`src/rtl/regfile_wr_ctrl.sv`:
```
// Round-robin write-port arbiter for A/B plus a zero-fill clear sequence; one write per cycle.
// Writes land on rf_* one edge after acceptance; the ready signals stall a requester that loses arbitration or arrives during a clear.
module regfile_wr_ctrl #(
  parameter int ADDR_W = 5,
  parameter int DATA_W = 8
) (
  input  logic              clk,
  input  logic              rst,
  input  logic              a_valid,
  input  logic [ADDR_W-1:0] a_addr,
  input  logic [DATA_W-1:0] a_data,
  output logic              a_ready,
  input  logic              b_valid,
  input  logic [ADDR_W-1:0] b_addr,
  input  logic [DATA_W-1:0] b_data,
  output logic              b_ready,
  input  logic              clr_req,
  output logic              busy,
  output logic              clr_done,
  output logic              rf_we,
  output logic [ADDR_W-1:0] rf_addr,
  output logic [DATA_W-1:0] rf_data
);

  typedef enum logic {CLEAR = 1'b0, RUN = 1'b1} state_t;

  localparam logic [ADDR_W-1:0] LAST = '1;

  state_t              state, state_nxt;
  logic [ADDR_W-1:0]   cnt, cnt_nxt;
  logic                last_b, last_b_nxt;
  logic                we_nxt, done_nxt;
  logic [ADDR_W-1:0]   addr_nxt;
  logic [DATA_W-1:0]   data_nxt;
  logic                arb_ok;

  // last_b set means B won last, so A takes the next tie
  assign arb_ok  = (state == RUN) && !clr_req;
  assign a_ready = arb_ok && a_valid && (!b_valid || last_b);
  assign b_ready = arb_ok && b_valid && (!a_valid || !last_b);
  assign busy    = (state == CLEAR);

  always_ff @(posedge clk or negedge rst) begin
    if (!rst) begin
      state    <= CLEAR;
      cnt      <= '0;
      last_b   <= 1'b1;
      rf_we    <= 1'b0;
      rf_addr  <= '0;
      rf_data  <= '0;
      clr_done <= 1'b0;
    end else begin
      state    <= state_nxt;
      cnt      <= cnt_nxt;
      last_b   <= last_b_nxt;
      rf_we    <= we_nxt;
      rf_addr  <= addr_nxt;
      rf_data  <= data_nxt;
      clr_done <= done_nxt;
    end
  end

  always_comb begin
    state_nxt  = state;
    cnt_nxt    = cnt;
    last_b_nxt = last_b;
    we_nxt     = 1'b0;
    addr_nxt   = rf_addr;
    data_nxt   = rf_data;
    done_nxt   = 1'b0;
    case (state)
      CLEAR: begin
        we_nxt   = 1'b1;
        addr_nxt = cnt;
        data_nxt = '0;
        cnt_nxt  = cnt + 1'b1;
        if (cnt == LAST) begin
          done_nxt  = 1'b1;
          cnt_nxt   = '0;
          state_nxt = RUN;
        end
      end
      RUN: begin
        if (clr_req) begin
          state_nxt = CLEAR;
          cnt_nxt   = '0;
        end else if (a_ready) begin
          addr_nxt   = a_addr;
          data_nxt   = a_data;
          we_nxt     = (a_addr != '0);
          last_b_nxt = 1'b0;
        end else if (b_ready) begin
          // register 0 is hardwired zero: accept but suppress the write
          addr_nxt   = b_addr;
          data_nxt   = b_data;
          we_nxt     = (b_addr != '0);
          last_b_nxt = 1'b1;
        end
      end
      default: state_nxt = CLEAR;
    endcase
  end

endmodule

```
`config.mk`:
```
export PLATFORM = asap7
export DESIGN_NAME = regfile_wr_ctrl
export DESIGN_NICKNAME = d
export VERILOG_FILES = /design/src/rtl/regfile_wr_ctrl.sv
export SDC_FILE = /design/constraint.sdc
export NUM_CORES = 1
export LEC_CHECK = 0
export BUFFER_PORTS_ARGS = -buffer_cell BUFx2_ASAP7_75t_R
export CORE_ASPECT_RATIO = 0.75
export CORE_MARGIN = 1.2
export CORE_UTILIZATION = 40
export CORNER = BC
export CTS_BUF_LIST = BUFx4_ASAP7_75t_R BUFx8_ASAP7_75t_R BUFx16f_ASAP7_75t_R
export CTS_CLUSTER_SIZE = 24
export DETAILED_ROUTE_END_ITERATION = 16
export GPL_TIMING_DRIVEN = 0
export PLACE_DENSITY_LB_ADDON = 0.08
export SLEW_MARGIN = 40
export SYNTH_ARGS = -nofsm -noshare
export SYNTH_HDL_FRONTEND = slang
export SYNTH_SLANG_ARGS = --single-unit
```
`constraint.sdc`:
```
# times in ps, capacitances in fF
create_clock -name clk -period 200 [get_ports clk]
set_clock_uncertainty 5 [all_clocks]
set_input_delay 50 -clock clk [delete_from_list [all_inputs] [get_ports clk]]
set_output_delay 50 -clock clk [all_outputs]
set_load 5 [all_outputs]
```
Word level (Yosys, flattened, before mapping)
Cells that the tools add are included.
{ "word_totals": {"wordCells": 51, "register_bits": 22, "out_inout_bits": 18} }
{ "classes": {"n_eq_ne": 4, "n_bitwise": 2, "muxes": 21, "addsub": 1, "n_reduce_logical": 16} }
{ "ops": {"columns": ["op", "n"], "rows": [
  ["two-way mux 5 bit", 5],
  ["two-way mux 8 bit", 3],
  ["one-hot mux 5 bit (2 select lines)", 2],
  ["one-hot mux 8 bit (2 select lines)", 1],
  ["nonzero test 5 bit", 2],
  ["two-way mux 1 bit", 8],
  ["adder 5 x 1 -> 5 bit, second input constant", 1],
  ["== test 5 bit, second input constant", 1],
  ["logical AND 1 bit", 5],
  ["logical NOT 1 bit", 4],
  ["inequality test 2 bit, second input constant", 2],
  ["one-hot mux 1 bit (2 select lines)", 2],
  ["inequality test 3 bit, second input constant", 1],
  ["AND reduction 3 bit", 1],
  ["logical OR 1 bit", 2],
  ["NOT 1 bit", 2],
  ["AND reduction 2 bit", 1],
  ["nonzero test 2 bit", 1]
]} }

Longest topological paths before layout
{ "depth": {"word_depth": 8, "ltp_mapped": 6} }

Worst setup path after synthesis
OpenSTA, ideal clock, no wires.
{ "synth_path": {"kind": "reg-to-output", "from": "reg state", "to": "out a_ready", "path_slack_ps": 1.7, "n_path_buf": 1, "arrival_time_ps": 143.3, "required_ps": 145.0, "stages_incl_launch_ff": 4, "path_cell_list": "DFFASRHQNx1 BUFx6f OR4x2 INVx3"} }
{ "synth_via": {"elab_chain_len": 3} }
{ "synth_lines": {"columns": ["element", "line_no", "source"], "rows": [
  ["start, declared", "29", "state_t state, state_nxt;"],
  ["start signal, assigned", "53", "state <= state_nxt;"],
  ["logical AND 1 bit", "38", "assign arb_ok = (state == RUN) && !clr_req;"],
  ["logical AND 1 bit (2 in a row)", "39", "assign a_ready = arb_ok && a_valid && (!b_valid || last_b);"],
  ["end, declared", "12", "output logic a_ready,"]
]} }
No other way between the ends.

Worst setup path after layout
{ "layout_path": {"from": "reg last_b", "to": "out a_ready"} }
{ "layout_via": {"elab_chain_len": 2} }
{ "layout_lines": {"columns": ["element", "line_no", "source"], "rows": [
  ["start, declared", "31", "logic last_b, last_b_nxt;"],
  ["start signal, assigned", "55", "last_b <= last_b_nxt;"],
  ["logical OR 1 bit", "39", null],
  ["logical AND 1 bit", "39", null]
]} }
No other way between the ends.

==> metrics.md <==
| Metric | Value |
|---|---|
| IO Port Bufs | `47` |
| Global-route usage over all layers | `6.19%` |
| Final setup viols | `2` |
| Slew @ Worst Pin | `73.7 ps` |
| Share of layout cells above drive strength 1 | `39.4%` |
| Grt ovf | `0` |
| First-pass GRT wire length | `691 µm` |
| Gpl congestion | `between 0.5 and 0.6` |
| Post-Syn Area | `between 15 and 20 µm²` |
| Cts bufs inserted | `3` |
| DP Wirelength | `334 µm` |
| Switching power | `343 µW` |
| Failing checks | `setup timing` |
| CP top delay family | `simple AND/OR/NAND/NOR gates` |
| CP Buf/Inv Count | `2` |
| Largest cells by area after synthesis | `DFFASRHQNx1 (44%), NAND2x1 (8.9%), INVx1 (6.8%)` |
| M2 Wirelength | `171 µm` |
| Die width | `10.3 µm` |
| Clock Tree Root | `BUFx4` |
| TritonCTS clock tree | `done` |
| Seq cells post-synth | `22` |
| Yosys cell types | `27` |
| Crit-path cells | `AND2x4 > OR4x2 > INVx4 > BUFx6f` |
| Crit path required time | `145 ps` |
| Slowest CP cell | `DFFASRHQNx1` |
| Max stage delay on crit path | `46 ps` |
| Status | `finished with violations` |
| Largest net degree at the start of global routing | `23` |
| Setup slack after layout | `-16.4 ps` |
| CTS H-tree depth | `1` |
| Fraction of registers with async set/reset | `100%` |
| M3 wire len | `182 µm` |
| Post-layout minimum cycle time | `216 ps` |
| Die area | `85.9 µm²` |
| Crit share post-route | `108%` |
| Fin area | `25.5 µm²` |
| Max clock buf depth | `2` |
| Fin. Hold Viols | `0` |
| Sequential fraction of the synthesis area | `44.4%` |
| Top Ports | `slightly below 50` |
| Leak pwr | `0.0134 µW` |
| Net switching share of the total power | `between 40% and 50%` |
| CTS sink count | `22` |
| Most frequent cells in the layout | `BUFx2 (46), INVx1 (29), DFFASRHQNx1 (22), TIEHIx1 (22), NAND2x1 (19)` |
| R2r endpoint | `rf_data[3]` |
| Initial DRC Count | `31` |
| Max transition margin | `77.0%` |
| Core Area | `about 44 µm²` |
| Sequential Power Share | `36.2%` |
| TritonRoute pass-1 iters | `4` |
| Number of nets in the layout | `249` |
| Biggest area consumer among synthesized cells | `DFFASRHQNx1` |
| Pwr dens | `~33000 nW/µm²` |
| Max IR drop VDD | `8.32 mV` |
| Area growth from synthesis to layout | `35.9%` |
| Cells after Synth | `137` |
| Commonest non-fill, non-tap cell in the layout | `BUFx2` |
| Effective utilization at floorplan | `between 40 and 50%` |
| R2R cell count | `7` |
| Routed WL | `428 µm` |
| Combinational fraction of design power | `between 50% and 60%` |
| # Max-Cap Violations | `0` |
| Uppermost layer routed | `M5` |
| N_diodes | `0` |
| Top-area cell type share of the netlist area | `44.4%` |
| Syn avg cell area | `0.137 µm²` |
| Number of global-route vias before repair | `1545` |
| Antenna-violating nets left | `0` |
| Fin. max-slew vios | `0` |
| Ys Warns | `1` |
| Final Instance Count excl. Fillers | `between 200 and 300` |
| Placed insts | `247` |
| Int Power | `499 µW` |
| Worst reg2reg path startpoint | `state` |
| M4 WL | `around 33 µm` |
| Clock Pin Slew Worst Setup and Hold Paths | `17 ps` |
| Rows | `21` |
| Clock power frac | `around 10%` |
| CP arrival | `161 ps` |
| Ys flop type | `DFFASRHQNx1` |
| R2R Setup Slk | `18 ps` |
| Vias post-DR | `~1500` |
| Post-DP Area | `24.3 µm²` |
| Crit-path max FO | `2` |
| CTS Hold Bufs | `0` |
| Startpoint types | `register` |
| Drt via density | `5.91` |
| Worst setup EP type | `output port` |
| Die height | `roughly 8.3 µm` |
| Drt wl/cell | `1.66 µm` |
| Clk Latency, worst-skew pair | `39 ps` |
| Crit Path Category | `register to output port` |
| Hold crit path type | `input pin to async pin` |
| RSZ-0062 raised after global routing | `true` |
| Max Freq | `4620 MHz` |
| Drt drc | `0` |
Yosys cell counts, types with 3 or more instances:
library cell	number
AO21x1	9
AO221x1	3
AO32x1	3
AOI22x1	8
BUFx3	3
DFFASRHQNx1	22
INVx1	29
NAND2x1	19
NOR2x1	4
OA211x2	5
OA21x2	4
OAI21x1	3
OR3x1	5
worst max-delay path by stage:
stage / slack (ps) / end / cells past startpoint / from
2_1_floorplan: 2 / a_ready / 3 / state
3_5_place_dp: -22 / a_ready / 5 / b_valid
6_report: -16 / a_ready / 4 / last_b
5_1_grt: -20 / a_ready / 4 / last_b
3_3_place_gp: -22 / a_ready / 5 / b_valid
4_1_cts: -27 / a_ready / 5 / state
through the flow:
| step | util (%) | TNS, ps | power (µW) | setup WS (ps) | hold WS (ps) |
|---|---|---|---|---|---|
| 5_1_grt | 57.5 | -35.1 | 876 | -19.8 | 15.0 |
| 4_1_cts | 57.6 | -37.4 | 852 | -27.2 | 14.9 |
| 3_3_place_gp | 54.8 | -25.1 | 740 | -22.1 | 33.2 |
| 6_report | 57.5 | -26.3 | 843 | -16.4 | 13.6 |
| 2_1_floorplan | - | 0 | 647 | 1.65 | 19.2 |
| 3_5_place_dp | 54.8 | -24.8 | 745 | -21.6 | 33.3 |
power groups by stage:
stage / clock network [µW] / logic (µW) / registers (µW)
after global routing: 91.2 / 476 / 309
after global placement: 0 / 428 / 312
after CTS: 86.8 / 461 / 305
final: 84.2 / 454 / 305
after floorplan: 0 / 336 / 311
after detailed placement: 0 / 432 / 314
sequential cells by signal (all words and copies together), names as in the netlist:
| register | cells |
|---|---|
| rf_data | 8 |
| cnt | 5 |
| rf_addr | 5 |
| clr_done | 1 |
| last_b | 1 |
| rf_we | 1 |
| state | 1 |
worst register-to-register path: stages (launching register included):
cell and delay [ps]:
DFFASRHQNx1 44, BUFx3 17, NOR2x2 8, OA211x2 31, BUFx3 15, BUFx3 18
AO21x1 20, AOI22x1 11
what timing repair did:
action / CTS / global route
cloned: 0 / 0
setup buffers: 9 / 2
pin swaps: 3 / 3
resized for setup: 8 / 0
endpoints found under the setup margin: 2 / 2
logic make-up after synthesis:
logic type | count (synthesis) | synth area share, %
and+or+nand+nor | 39 | 19.3
AOI/OAI and AO/OA | 37 | 23.8
buffers and inverters | 36 | 10.5
DFF | 22 | 44.4
xor gates and xnor gates | 2 | 1.71
other | 1 | 0.233
layer usage:
layer  vias to the layer above  global-route usage, %
M7                           -                      0
M6                           0                      0
M5                           0                   3.43
M4                          36                   2.38
M3                         103                   11.4
M2                         792                   13.4
M1                         594                      -
final cells by class:
type | instances | area [µm²]
Tie cell | 22 | 0.962
Tap cell | 42 | 1.22
Sequential cell | 22 | 8.34
Fill cell | 267 | 18.9
Buffer | 4 | 0.394
Inverter | 30 | 1.36
Clock buffer | 3 | 0.306
Multi-Input combinational cell | 78 | 8.49
Timing Repair Buffer | 57 | 4.45
No activity file was read; power rests on OpenSTA's default activity.
